===== src/rtl/orion_pkg.sv =====
// Shared definitions for the sequence game: widths, blank code, player states and
// the difficulty-to-length mapping used by sequence_player.
package orion_pkg;

    localparam int ADDR_W   = 5;
    localparam int DIGIT_W  = 4;
    localparam int BASE_LEN = 4;
    localparam int LEN_STEP = 4;

    localparam logic [DIGIT_W-1:0] BLANK_CODE = 4'hF;

    typedef enum logic [2:0] {
        IDLE,
        FETCH,
        LATCH,
        SHOW,
        GAP,
        DONE
    } player_state_t;

    // Carried at ADDR_W+1 bits so a full-depth run (len == 2**ADDR_W) is representable.
    function automatic logic [ADDR_W:0] seq_len(input logic [1:0] diff);
        return (ADDR_W + 1)'(BASE_LEN + LEN_STEP * int'(diff));
    endfunction

endpackage


===== src/rtl/sequence_player_hold_tick_counter.sv =====
// Counts timer tick pulses for one displayed digit; o_hit flags the tick that
// completes HOLD_TICKS and the count restarts from zero on that same edge.
module hold_tick_counter #(
    parameter int HOLD_TICKS = 1
) (
    input  logic i_clk,
    input  logic i_rst,
    input  logic i_clear,
    input  logic i_tick,
    output logic o_hit
);

    localparam int CNT_W = $clog2(HOLD_TICKS + 1);

    logic [CNT_W-1:0] r_count;

    assign o_hit = i_tick && !i_clear && (r_count == CNT_W'(HOLD_TICKS - 1));

    // NOTE: sequential state uses non-blocking assignment so every flop samples pre-edge values.
    always_ff @(posedge i_clk) begin
        if (i_rst || i_clear || o_hit) begin
            r_count <= '0;
        end else if (i_tick) begin
            r_count <= r_count + CNT_W'(1);
        end
    end

endmodule


===== src/rtl/sequence_player.sv =====
// Plays back the stored digit run from RAM port B onto the digit display, one digit
// per HOLD_TICKS timer ticks. Define SEQ_PLAYER_GAP_EN to blank the display for one tick between digits.
module sequence_player
    import orion_pkg::*;
#(
    parameter int HOLD_TICKS = 1
) (
    input  logic               i_clk,
    input  logic               i_rst,
    input  logic               i_start,
    input  logic               i_abort,
    input  logic [1:0]         i_diff,
    input  logic               i_tick,
    output logic               o_tick_en,
    output logic [ADDR_W-1:0]  o_ram_addr,
    input  logic [DIGIT_W-1:0] i_ram_q,
    output logic [DIGIT_W-1:0] o_disp_digit,
    output logic               o_disp_valid,
    output logic               o_busy,
    output logic               o_done
);

    localparam int MAX_LEN = BASE_LEN + LEN_STEP * 3;

    if (MAX_LEN > (1 << ADDR_W)) begin : g_len_check
        $error("sequence_player: max length %0d exceeds RAM depth %0d", MAX_LEN, 1 << ADDR_W);
    end
    if (HOLD_TICKS < 1) begin : g_hold_check
        $error("sequence_player: HOLD_TICKS must be at least 1");
    end

    player_state_t      r_state, w_next;
    logic [ADDR_W-1:0]  r_idx, w_idx;
    logic [ADDR_W:0]    r_len, w_len;
    logic [ADDR_W-1:0]  r_ram_addr, w_ram_addr;
    logic [DIGIT_W-1:0] r_disp_digit, w_disp_digit;
    logic               r_disp_valid, w_disp_valid;
    logic               r_busy, w_busy;
    logic               r_done, w_done;
    logic               r_tick_en, w_tick_en;
    logic               w_hit, w_last, w_show_tick, w_hold_clear;

    // Ticks only count once the registered state is SHOW; leaving SHOW discards a partial hold.
    assign w_show_tick  = i_tick && (r_state == SHOW);
    assign w_hold_clear = i_abort || (r_state != SHOW);
    assign w_last       = ({1'b0, r_idx} == r_len - (ADDR_W + 1)'(1));

    hold_tick_counter #(
        .HOLD_TICKS (HOLD_TICKS)
    ) u_hold (
        .i_clk   (i_clk),
        .i_rst   (i_rst),
        .i_clear (w_hold_clear),
        .i_tick  (w_show_tick),
        .o_hit   (w_hit)
    );

    always_ff @(posedge i_clk) begin
        if (i_rst) begin
            r_state      <= IDLE;
            r_idx        <= '0;
            r_len        <= '0;
            r_ram_addr   <= '0;
            r_disp_digit <= BLANK_CODE;
            r_disp_valid <= 1'b0;
            r_busy       <= 1'b0;
            r_done       <= 1'b0;
            r_tick_en    <= 1'b0;
        end else begin
            r_state      <= w_next;
            r_idx        <= w_idx;
            r_len        <= w_len;
            r_ram_addr   <= w_ram_addr;
            r_disp_digit <= w_disp_digit;
            r_disp_valid <= w_disp_valid;
            r_busy       <= w_busy;
            r_done       <= w_done;
            r_tick_en    <= w_tick_en;
        end
    end

    always_comb begin
        // NOTE: default first so every path assigns w_next and no latch is inferred.
        w_next = r_state;
        if (i_abort) begin
            w_next = IDLE;
        end else begin
            case (r_state)
                IDLE:  if (i_start) w_next = FETCH;
                FETCH: w_next = LATCH;
                LATCH: w_next = SHOW;
                SHOW: begin
                    if (w_hit) begin
                        if (w_last) begin
                            w_next = DONE;
                        end else begin
`ifdef SEQ_PLAYER_GAP_EN
                            w_next = GAP;
`else
                            w_next = FETCH;
`endif
                        end
                    end
                end
                GAP:   if (i_tick) w_next = FETCH;
                DONE:  w_next = IDLE;
                default: w_next = IDLE;
            endcase
        end
    end

    // Next values of the registered outputs and datapath, derived from the transition taken.
    always_comb begin
        w_idx        = r_idx;
        w_len        = r_len;
        w_ram_addr   = r_ram_addr;
        w_disp_digit = r_disp_digit;
        w_disp_valid = r_disp_valid;
        w_busy       = (w_next != IDLE);
        w_done       = (w_next == DONE);
        w_tick_en    = (w_next == SHOW) || (w_next == GAP);
        if (i_abort) begin
            w_idx        = '0;
            w_ram_addr   = '0;
            w_disp_digit = BLANK_CODE;
            w_disp_valid = 1'b0;
        end else begin
            case (r_state)
                IDLE: begin
                    if (i_start) begin
                        w_len      = seq_len(i_diff);
                        w_idx      = '0;
                        w_ram_addr = '0;
                    end
                end
                LATCH: begin
                    w_disp_digit = i_ram_q;
                    w_disp_valid = 1'b1;
                end
                SHOW: begin
                    if (w_hit && w_last) begin
                        w_idx      = '0;
                        w_ram_addr = '0;
                    end else if (w_hit) begin
                        w_idx      = r_idx + ADDR_W'(1);
                        w_ram_addr = r_idx + ADDR_W'(1);
                    end
                end
                default: ;
            endcase
            if ((w_next == GAP) || (w_next == DONE)) begin
                w_disp_digit = BLANK_CODE;
                w_disp_valid = 1'b0;
            end
        end
    end

    assign o_tick_en    = r_tick_en;
    assign o_ram_addr   = r_ram_addr;
    assign o_disp_digit = r_disp_digit;
    assign o_disp_valid = r_disp_valid;
    assign o_busy       = r_busy;
    assign o_done       = r_done;

endmodule


===== config.mk =====
export PLATFORM = asap7
export DESIGN_NAME = sequence_player
export DESIGN_NICKNAME = d
export VERILOG_FILES = /design/src/rtl/orion_pkg.sv /design/src/rtl/sequence_player_hold_tick_counter.sv /design/src/rtl/sequence_player.sv
export SDC_FILE = /design/constraint.sdc
export NUM_CORES = 1
export LEC_CHECK = 0
export CAP_MARGIN = 20
export CORE_MARGIN = 2.5
export CORE_UTILIZATION = 51
export CORNER = TC
export DETAILED_ROUTE_END_ITERATION = 8
export DONT_BUFFER_PORTS = 1
export PLACE_DENSITY = 0.69
export SLEW_MARGIN = 20
export SYNTH_ARGS = -nofsm -noshare
export SYNTH_HDL_FRONTEND = slang
export SYNTH_SLANG_ARGS = --single-unit

===== constraint.sdc =====
# times in ps, capacitances in fF
create_clock -name i_clk -period 410 [get_ports i_clk]
set_clock_uncertainty 20 [all_clocks]
set_input_delay 20.5 -clock i_clk [delete_from_list [all_inputs] [get_ports i_clk]]
set_output_delay 20.5 -clock i_clk [all_outputs]
set_load 1 [all_outputs]

# After elaboration in Yosys (flattened, before gate mapping)
# Cells that the tools add are included.
# W data, S select, Z words.
word_totals:
  register_bits: 23
  wordCells: 53
  out_inout_bits: 13
  inputBits: 11
classes:
  bitwise_logic: 2
  n_reduce_logical: 17
  muxes: 10
  add_sub_neg: 4
  n_eq_ne: 11
ops:
  columns: ["operator", "n"]
  rows:
  - ["$mux W3", 5]
  - ["$mux W5", 3]
  - ["$pmux W3 S5", 1]
  - ["$pmux W5 S2", 1]
  - ["$eq A3 B2 Y1 const B", 3]
  - ["$eq A3 B3 Y1 const B", 3]
  - ["$eq A5 B6 Y1", 1]
  - ["$reduce_and A3 Y1", 2]
  - ["$sub A6 B1 Y6 const B", 1]
  - ["$add A3 B4 Y5 const A", 1]
  - ["$add A5 B1 Y5 const B", 1]
  - ["$logic_or A1 B1 Y1", 5]
  - ["$logic_and A1 B1 Y1", 4]
  - ["$eq A3 B1 Y1 const B", 1]
  - ["$logic_not A3 Y1", 1]
  - ["$ne A3 B1 Y1 const B", 1]
  - ["$ne A3 B2 Y1 const B", 1]
  - ["$reduce_bool A3 Y1", 1]
  - ["$reduce_or A3 Y1", 1]
  - ["$ne A2 B2 Y1 const B", 1]
  - ["$not A1 Y1", 2]
  - ["$reduce_bool A2 Y1", 1]
  - ["$reduce_or A2 Y1", 1]
  - ["$add A1 B1 Y1 const B", 1]
  - ["$logic_not A1 Y1", 1]

# Logic depth before layout (Yosys ltp)
# Gate-level depths: netlist of the first run.
logic_depth:
  depth_word: 11
  mapped_depth: 6
  mapped_depth_nobuf: 5

# Modules after synthesis
# From an unflattened synthesis of the first run, not the netlist that was laid out.
hier_totals:
  cells_unflattened: 133
  hier_area_um2: 16.053
modules_own_cells:
  columns: ["mod", "cells_per_inst", "n_inst", "seq_area_each_um2", "area_each_um2"]
  rows:
  - ["sequence_player", 128, 1, 5.540, 15.469]
  - ["hold_tick_counter", 5, 1, 0.292, 0.583]

# Least setup slack after synthesis of the first run
# Ideal clock, no wire load.
synth_path:
  path_kind: "register to register"
  startpoint: "register r_state[2]"
  endpoint: "register r_state[2]"
  path_slack_ps: 126.5
  setup_time_ps: 21.4
  n_path_buf: 0
  path_stages_with_launch: 6
  t_required_ps: 368.6
  t_arrival_ps: 242.1
  period_less_slack_ps: 283.5
  path_cell_list: "DFFHQNx1 > INVx2 > OR5x1 > AO221x1 > OR5x1 > AOI211x1"
synth_via:
  elab_chain_len: 8
  word_cells_on_any_way: 16
  classes_between: "eq/ne: 5; mux: 5; reduce/logical: 6"
synth_lines:
  columns: ["element", "line", "text"]
  rows:
  - ["start, declared", "sequence_player.sv:32", "player_state_t r_state, w_next;"]
  - ["start signal, assigned", "sequence_player.sv:70", "r_state <= w_next;"]
  - ["$ne A3 B2 Y1", "sequence_player.sv:45", "assign w_hold_clear = i_abort || (r_state != SHOW);"]
  - ["$logic_or A1 B1 Y1", "sequence_player.sv:45", null]
  - ["$logic_not A1 Y1", "sequence_player_hold_tick_counter.sv:17", "assign o_hit = i_tick && !i_clear && (r_count == CNT_W'(HOLD_TICKS - 1));"]
  - ["$logic_and A1 B1 Y1 (2 in a row)", "sequence_player_hold_tick_counter.sv:17", null]
  - ["$mux W3", "sequence_player.sv:93", "if (w_hit) begin"]
  - ["$pmux W3 S5 (*)", "sequence_player.sv:88", "case (r_state)"]
  - ["$mux W3 (*)", "sequence_player.sv:85", "if (i_abort) begin"]
# Mark *: on every way between the ends. The rest lies on a longest branch, timed or not.
# A chain may end at the register's enable or synchronous reset.

# Final worst setup path of the first run
# Ends and elaborated chain as after synthesis.

==> flow_summary.toml, run 1 <==
[run_status]
outcome = "completed"

[grt]
globalRouteTotalUtil_pct = 3.376
grt_pass1_vias = 1074
grt_overflow = 0
grt_pass1_wl_microns = 490
grt_start_max_net_pins = 12

[synth]
synth_seq_cells = 20
yosys.area.top_type_share_pct = 38.99
synth_area_per_cell_sq_um = 0.1206
syn_inst = 124
yosysUniqueCellTypes = 23
syn-num-nets = 135
syn_area_sq_um = 14.96
yosys_warnings = 1
synth_area_leaders = "DFFHQNx1 (39%), AND2x2 (7.6%), NOR2x1 (6.4%)"
synth_top_area_cell = "DFFHQNx1"
seq_area_frac_synth_pct = 38.99

[setup_path]
cp_max_fo = 6
crit_required_ps = 430
cp-end-kind = "register"
criticalPathCategory = "reg -> reg"
crit_buf_inv = 2
slowest_delay_ps = 70
cp_slowest_cell = "DFFHQNx1"
crit_top_cell = "OR5x1"
critPathLaunchType = "register"
crit_chain = "INVx2 -> OR5x1 -> AO221x1 -> OR5x1 -> AOI211x1 -> BUFx2"
worstPathArrival_ps = 333
critPathTopFamily = "simple AND/OR/NAND/NOR gates"

[finish]
fin_nets = 166
antenna_cells = 0
instances_no_fill = 192
area_growth_pct = 22.13
final_common_cell = "BUFx2"
final_cell_mix = "BUFx2 (31), INVx1 (21), DFFHQNx1 (20), AND2x2 (13), NOR2x1 (11)"
drive_gt1_share_pct = 39.61

[power]
leakage_nw = 16.52
p_per_area_nw_per_um2 = 5598
vdd_ir_drop_max_mv = 2.277

[timing]
max_slew_margin_pct = 75.87
period_minus_slack_ps = 313.6
worst-slew-pin-transition_ps = 77.21
fin_ws_ps = 96.41
fin_setup_tns_ps = 0
final_hold_viol_count = 0
rsz0062_at_grt = "false"
fin_crit_sh_pct = 76.48
drv_slew = 0
fmax_mhz = 3189
setup-violations-final = 0

[flow_run]
maxCapViolCount = 0

[die]
die_w_microns = 10.42
die_h_microns = 10.42
core_region_area_sq_um = 27.43
rows = 19
die-area_sq_um = 108.5
ios = 24
initial_core_util_pct = 54.55

[clock_tree]
htreeDepth = 1
root_buffer = "BUFx2"
cts.path.max_buffers = 2
insertion_delay_ps = 47
cts_made_buffers = 3
cts_setup_buffers = 0
clkTransAtPathRegs_ps = 35
cts_tree = "built"
cts.sinks = 20

[route]
detail-route-antenna-nets = 0
vias = 1125
post_drt_wl_per_cell_microns = 1.563
first_iter_violations = 32
avgViaCountPerCell = 5.859
drc_errors = 0
drt_first_pass_iters = 4
wirelength_microns = 300

[placed_design]
pre_cts_slack_ps = 115.8
dp.cells = 160
hpwl_microns = 221.4
io_buffers = 0
gp_congestion = 0.4599

[min_path]
hold_class = "in -> reg"
worst register-to-register path, stage delays in order (launching register included):
cell,delay [ps]
DFFHQNx1,70
INVx2,20
OR5x1,64
AO221x1,39
OR5x1,55
AOI211x1,18
BUFx2,21
power breakdown:
group | leakage [nW] | internal [mW] | switching (mW)
clock | 0.341 | 0.0120 | 0.0177
sequential | 4.37 | 0.0585 | 0.00121
combinational | 11.8 | 0.00695 | 0.00597
total | 16.5 | 0.0774 | 0.0248
metrics by stage:
step	hold WS [ps]	total power [mW]	utilization, %	cell area [sq um]
detailed placement	-2.372	0.07165	57.95	15.89
floorplan	-3.807	0.07112	-	14.96
finish	1.851	0.1023	66.61	18.27
CTS	0.9228	0.1024	66.61	18.27
global placement	-2.570	0.07159	57.95	15.89
global route	0.2409	0.1051	66.61	18.27
flip-flops by register name, indices dropped and copies added (netlist names):
name            count
o_ram_addr          5
o_tick_en           1
o_busy              1
o_done              1
u_hold.r_count      1
o_disp_digit        4
r_state             3
r_len               3
o_disp_valid        1
final timing paths:
path | cells past startpoint | slack, ps | end | startpoint
setup / recovery | 6 | 96 | r_state[2] | r_state[2]
hold / removal | 5 | 2 | o_disp_digit[2] | i_ram_q[2]
setup reg to reg | 6 | 96 | r_state[2] | r_state[2]
hold reg to reg | 2 | 47 | o_ram_addr[1] | o_ram_addr[1]
synthesized netlist by cell type, drive strengths merged:
master	instances
AOI211	1
DFFHQN	20
AND2	13
OR3	8
OR5	2
BUF	2
OA211	5
AO21	4
XNOR2	3
NOR2	11
NAND2	7
XOR2	1
AO221	1
OR4	2
OA21	4
AND3	8
AO22	1
AO32	1
OR2	2
INV	22
AND5	1
OAI21	5
logic make-up (layout without fill, tap and decap cells):
| kind of cell | after synthesis | in the layout | synth area share (%) |
|---|---|---|---|
| compound gates | 22 | 22 | 16.67 |
| xor+xnor | 4 | 4 | 4.288 |
| buf+inv | 24 | 54 | 7.700 |
| flops | 20 | 20 | 38.99 |
| simple gates | 54 | 54 | 32.36 |
final cells by class:
class	count	area, sq um
clock buffer	4	0.3353
fill	147	9.156
inverter	22	0.9769
multi-input combinational	80	7.975
sequential	20	5.832
tap	38	1.108
timing repair buffer	28	2.041
what timing repair did:
| action | in CTS | in global routing |
|---|---|---|
| endpoints found under the hold margin | 16 | 0 |
| endpoints found under the setup margin | 0 | 0 |
| gates resized for setup | 0 | 0 |
| hold buffers | 28 | 0 |
per-layer routing:
metal | global-route usage (%) | vias to the layer above | wire (microns)
M1 | - | 469 | -
M2 | 6.719 | 584 | 118
M3 | 6.347 | 59 | 134
M4 | 2.377 | 13 | 38
M5 | 1.109 | 0 | 9
M6 | 0 | 0 | 0
M7 | 0 | - | 0
(Power assumes the default switching activity.)
==> inputs of run 2 (changes only) <==
PLACE_DENSITY = 0.71   (was 0.69)
clock period = 285 ps   (was 410 ps; I/O delays follow)
==> flow_summary.toml, run 2 (synthesis gave the netlist of run 1 again) <==
[route]
drc_errors = 0
drt_first_pass_iters = 2
first_iter_violations = 14
wirelength_microns = 334
vias = 1261
post_drt_wl_per_cell_microns = 1.575
detail-route-antenna-nets = 0
avgViaCountPerCell = 5.948

[setup_path]
worstPathArrival_ps = 299
cp-end-kind = "register"
cp_max_fo = 3
r2r_slack_ps = 7
crit_buf_inv = 1
crit_chain = "NAND2x1 -> OR5x1 -> AO221x1 -> OR5x1 -> NOR2x1 -> BUFx2"
cp_slowest_cell = "DFFHQNx1"
slowest_delay_ps = 63
cp-endpoint = "o_done"
critPathTopFamily = "simple AND/OR/NAND/NOR gates"
reg2regPathDepth = 6
cp.depth = 6
r2r-end = "o_done"
crit_required_ps = 305
crit_top_cell = "OR5x1"
critPathLaunchType = "register"
criticalPathCategory = "reg -> reg"
critPathLaunch = "u_hold.r_count"
reg2reg_from = "u_hold.r_count"

[clock_tree]
cts.path.max_buffers = 2
cts_setup_buffers = 0
cts.sinks = 20
htreeDepth = 1
cts_resized = 0
root_buffer = "BUFx2"
holdBufCountCts = 40
cts_tree = "built"
clkTransAtPathRegs_ps = 36
cts_made_buffers = 3
insertion_delay_ps = 48

[timing]
fin_crit_sh_pct = 97.67
setup-violations-final = 0
rsz0062_at_grt = "false"
fin_ws_ps = 6.632
worst-slew-pin-transition_ps = 71.46
period_minus_slack_ps = 278.4
final_hold_viol_count = 0
fmax_mhz = 3592
max_slew_margin_pct = 77.67
fin_hold_ws_ps = 2.610
drv_slew = 0
fin_setup_tns_ps = 0

[power]
vdd_ir_drop_max_mv = 3.640
leakage_nw = 18.44
p_per_area_nw_per_um2 = 7492

[grt]
grt_pass1_wl_microns = 545
grt_start_max_net_pins = 13
globalRouteTotalUtil_pct = 3.741
grt_pass1_vias = 1208
grt_overflow = 0

[placed_design]
hpwl_microns = 244.8
gp_congestion = 0.4694
io_buffers = 0
placed_area_sq_um = 16.50
pre_cts_slack_ps = 17.58

[finish]
final_common_cell = "BUFx2"
largest_reg_flops = 5
drive_gt1_share_pct = 46.55
antenna_cells = 0
fin_nets = 186
final_area_sq_um = 19.79
final_cell_mix = "BUFx2 (44), INVx1 (21), DFFHQNx1 (20), AND2x2 (13), NOR2x1 (11)"
area_growth_pct = 32.26
nFillCells = 140
fin_util_pct = 72.14

[die]
initial_core_util_pct = 54.55
rows = 19
die_w_microns = 10.42
die-area_sq_um = 108.5
core_region_area_sq_um = 27.43
die_h_microns = 10.42
ios = 24

[flow_run]
maxCapViolCount = 0

[min_path]
hold_class = "in -> reg"

[run_status]
outcome = "completed"
run 2: worst min path at each step:
stage | start | to | slack (ps) | depth (start not counted)
global route | i_diff[1] | r_len[3] | 0.4 | 3
finish | i_diff[1] | r_len[3] | 3 | 3
floorplan | i_rst | r_state[2] | -10 | 1
detailed placement | i_rst | r_state[2] | -8 | 1
CTS | i_diff[0] | r_len[3] | 2 | 3
global placement | i_rst | r_state[2] | -9 | 1
run 2: layout make-up:
class	instances	area, sq um	area share (%)
Clock buffer	3	0.2187	1.105
Timing Repair Buffer	48	3.601	18.20
Clock inverter	1	0.07290	0.3685
Sequential cell	20	5.832	29.48
Tap cell	38	1.108	5.601
Inverter	22	0.9769	4.937
Multi-Input combinational cell	80	7.975	40.31
run 2: power by group:
group	total [mW]	switching [mW]	leakage (nW)	internal [mW]
Sequential	0.0856	0.00156	4.37	0.0840
Combinational	0.0234	0.0102	13.8	0.0132
Clock	0.0393	0.0268	0.281	0.0124
run 2: layer usage:
| layer | routed length (microns) | share of wire, % | up-vias | track usage (%) |
|---|---|---|---|---|
| M1 | - | - | 509 | - |
| M2 | 130 | 39 | 670 | 7.702 |
| M3 | 159 | 48 | 68 | 7.533 |
| M4 | 32 | 9.6 | 14 | 1.645 |
| M5 | 12 | 3.6 | 0 | 1.256 |
| M6 | 0 | 0 | 0 | 0 |
| M7 | 0 | 0 | - | 0 |
run 2: stage by stage:
step / instances / total power [mW]
final: 212 / 0.1482
after global routing: 212 / 0.1522
after CTS: 211 / 0.1479
after detailed placement: 167 / 0.1034
after global placement: 167 / 0.1032
after floorplan: 124 / 0.1023
run 2: worst min-delay path, stage by stage:
cell	delay (ps)
XOR2x2	20
OR3x1	14
OA211x2	22
==> inputs of run 3 (changes only) <==
CORE_ASPECT_RATIO = 1.1   (was default)
clock period = 226 ps   (was 285 ps; I/O delays follow)
==> flow_summary.toml, run 3 (synthesis gave the netlist of run 1 again) <==
[power]
pwr-share-clk_pct = 24.0
p_comb_share_pct = 18.7
vdd_ir_drop_max_mv = 4.949
leakage_nw = 21.68
switchingPower_uw = 47.00
intPower_uw = 140.4
sw_frac_of_total_pct = 25.07
pwr-share-seq_pct = 57.4
p_per_area_nw_per_um2 = 8775

[route]
wl_m3_microns = 174
drt_first_pass_iters = 4
wl_m4_microns = 32
detail-route-antenna-nets = 0
first_iter_violations = 29
wirelength_microns = 354
drc_errors = 0
avgViaCountPerCell = 5.642
post_drt_wl_per_cell_microns = 1.566
wl_m2_microns = 124
vias = 1275

[setup_path]
critPathTopFamily = "simple AND/OR/NAND/NOR gates"
cp_slowest_cell = "DFFHQNx1"
slowest_delay_ps = 64
criticalPathCategory = "reg -> reg"
crit_required_ps = 242
cp-end-kind = "register"
crit_buf_inv = 2
worstPathArrival_ps = 278
crit_chain = "INVx2 -> OR5x1 -> BUFx3 -> AO21x2 -> XNOR2x2 -> AND2x2"
critPathLaunchType = "register"
cp_max_fo = 3

[grt]
grt_pass1_vias = 1229
grt_overflow = 0
globalRouteTotalUtil_pct = 4.037
grt_start_max_net_pins = 11
grt_pass1_wl_microns = 562

[clock_tree]
cts_made_buffers = 3
cts_tree = "built"
insertion_delay_ps = 46
root_buffer = "BUFx2"
clkTransAtPathRegs_ps = 33
cts.path.max_buffers = 2
cts.sinks = 20
htreeDepth = 1

[finish]
area_growth_pct = 42.79
largest_reg_flops = 5
antenna_cells = 0
fin_util_pct = 77.93
fin_nets = 199
nFillCells = 138
final_common_cell = "BUFx2"
final_cell_mix = "BUFx2 (39), BUFx3 (23), INVx1 (21), DFFHQNx1 (20), AND2x2 (11)"
drive_gt1_share_pct = 52.15

[placed_design]
gp_congestion = 0.4941
hpwl_microns = 253.5
io_buffers = 0
pre_cts_slack_ps = -36.02

[timing]
max_slew_margin_pct = 77.49
fmax_mhz = 3818
period_minus_slack_ps = 261.9
fin_ws_ps = -35.93
fin_setup_tns_ps = -403.4
rsz0062_at_grt = "true"
final_hold_viol_count = 0
worst-slew-pin-transition_ps = 72.02
drv_slew = 0
fin_crit_sh_pct = 115.9
setup-violations-final = 17

[die]
die-area_sq_um = 108.5
core_region_area_sq_um = 27.41
ios = 24
die_w_microns = 10.16
die_h_microns = 10.68
rows = 20
initial_core_util_pct = 54.57

[flow_run]
maxCapViolCount = 0

[run_status]
outcome = "finished with violations"
violations = "setup timing"

[min_path]
hold_class = "in -> reg"
[run 3: cell count changes in the layout (fill, tap and decap cells not counted), moves of 2 or more]
cell	previous run	this run
AND2x2	13	11
BUFx2	44	39
BUFx3	7	23
BUFx6f	0	2
AND2x4	0	2
[run 3: cell type report]
cell class,instances,area (sq um),area share (%)
timing repair buffer,61,4.928,23.07
tap,40,1.166,5.461
multi-input combinational,80,8.238,38.57
inverter,22,0.9769,4.573
sequential,20,5.832,27.30
clock buffer,3,0.2187,1.024
[run 3: path summary, 6_finish.rpt]
check                                      end  slack (ps)           start  cells past startpoint
worst min register to register  u_hold.r_count          42  u_hold.r_count                      2
worst max register to register   o_ram_addr[2]         -36      r_state[2]                      6
worst min-delay path             o_ram_addr[3]           2         i_start                      5
worst max-delay path             o_ram_addr[2]         -36      r_state[2]                      6
[run 3: per-layer routing]
metal	GRT usage, %	vias up	part of all wire [%]
M6	0	0	0
M7	0	-	0
M4	1.480	17	9.0
M5	1.784	0	6.2
M1	-	534	-
M2	7.804	656	35
M3	8.484	68	49
[run 3: power groups by stage]
stage	combinational [mW]	clock, mW	sequential [mW]
3_5_place_dp	0.0217	0	0.112
2_1_floorplan	0.0172	0	0.112
4_1_cts	0.0340	0.0442	0.108
5_1_grt	0.0364	0.0474	0.108
3_3_place_gp	0.0214	0	0.112
6_report	0.0350	0.0449	0.108
[run 3: repair_timing]
action	in CTS	in global routing
gates resized for setup	5	2
pin swaps	12	1
setup endpoints to repair	16	18
setup buffers	2	0
endpoints found under the hold margin	14	0
hold buffers	36	0
[run 3: worst reg2reg max path, delay by kind of cell (launching register included)]
family / cells / stage delay [ps]
compound gates: 1 / 28
xor+xnor: 1 / 30
buf+inv: 2 / 37
flops: 1 / 64
simple gates: 2 / 73
[run 3: metrics by stage]
stage | area, sq um | hold slack, ps | total power [mW] | instances
final | 21.36 | 1.875 | 0.1874 | 226
after global placement | 17.96 | -11.79 | 0.1335 | 185
after floorplan | 15.02 | -13.01 | 0.1294 | 124
after global routing | 21.36 | 1.090 | 0.1915 | 226
after CTS | 21.24 | 2.067 | 0.1858 | 226
after detailed placement | 17.96 | -11.85 | 0.1339 | 185
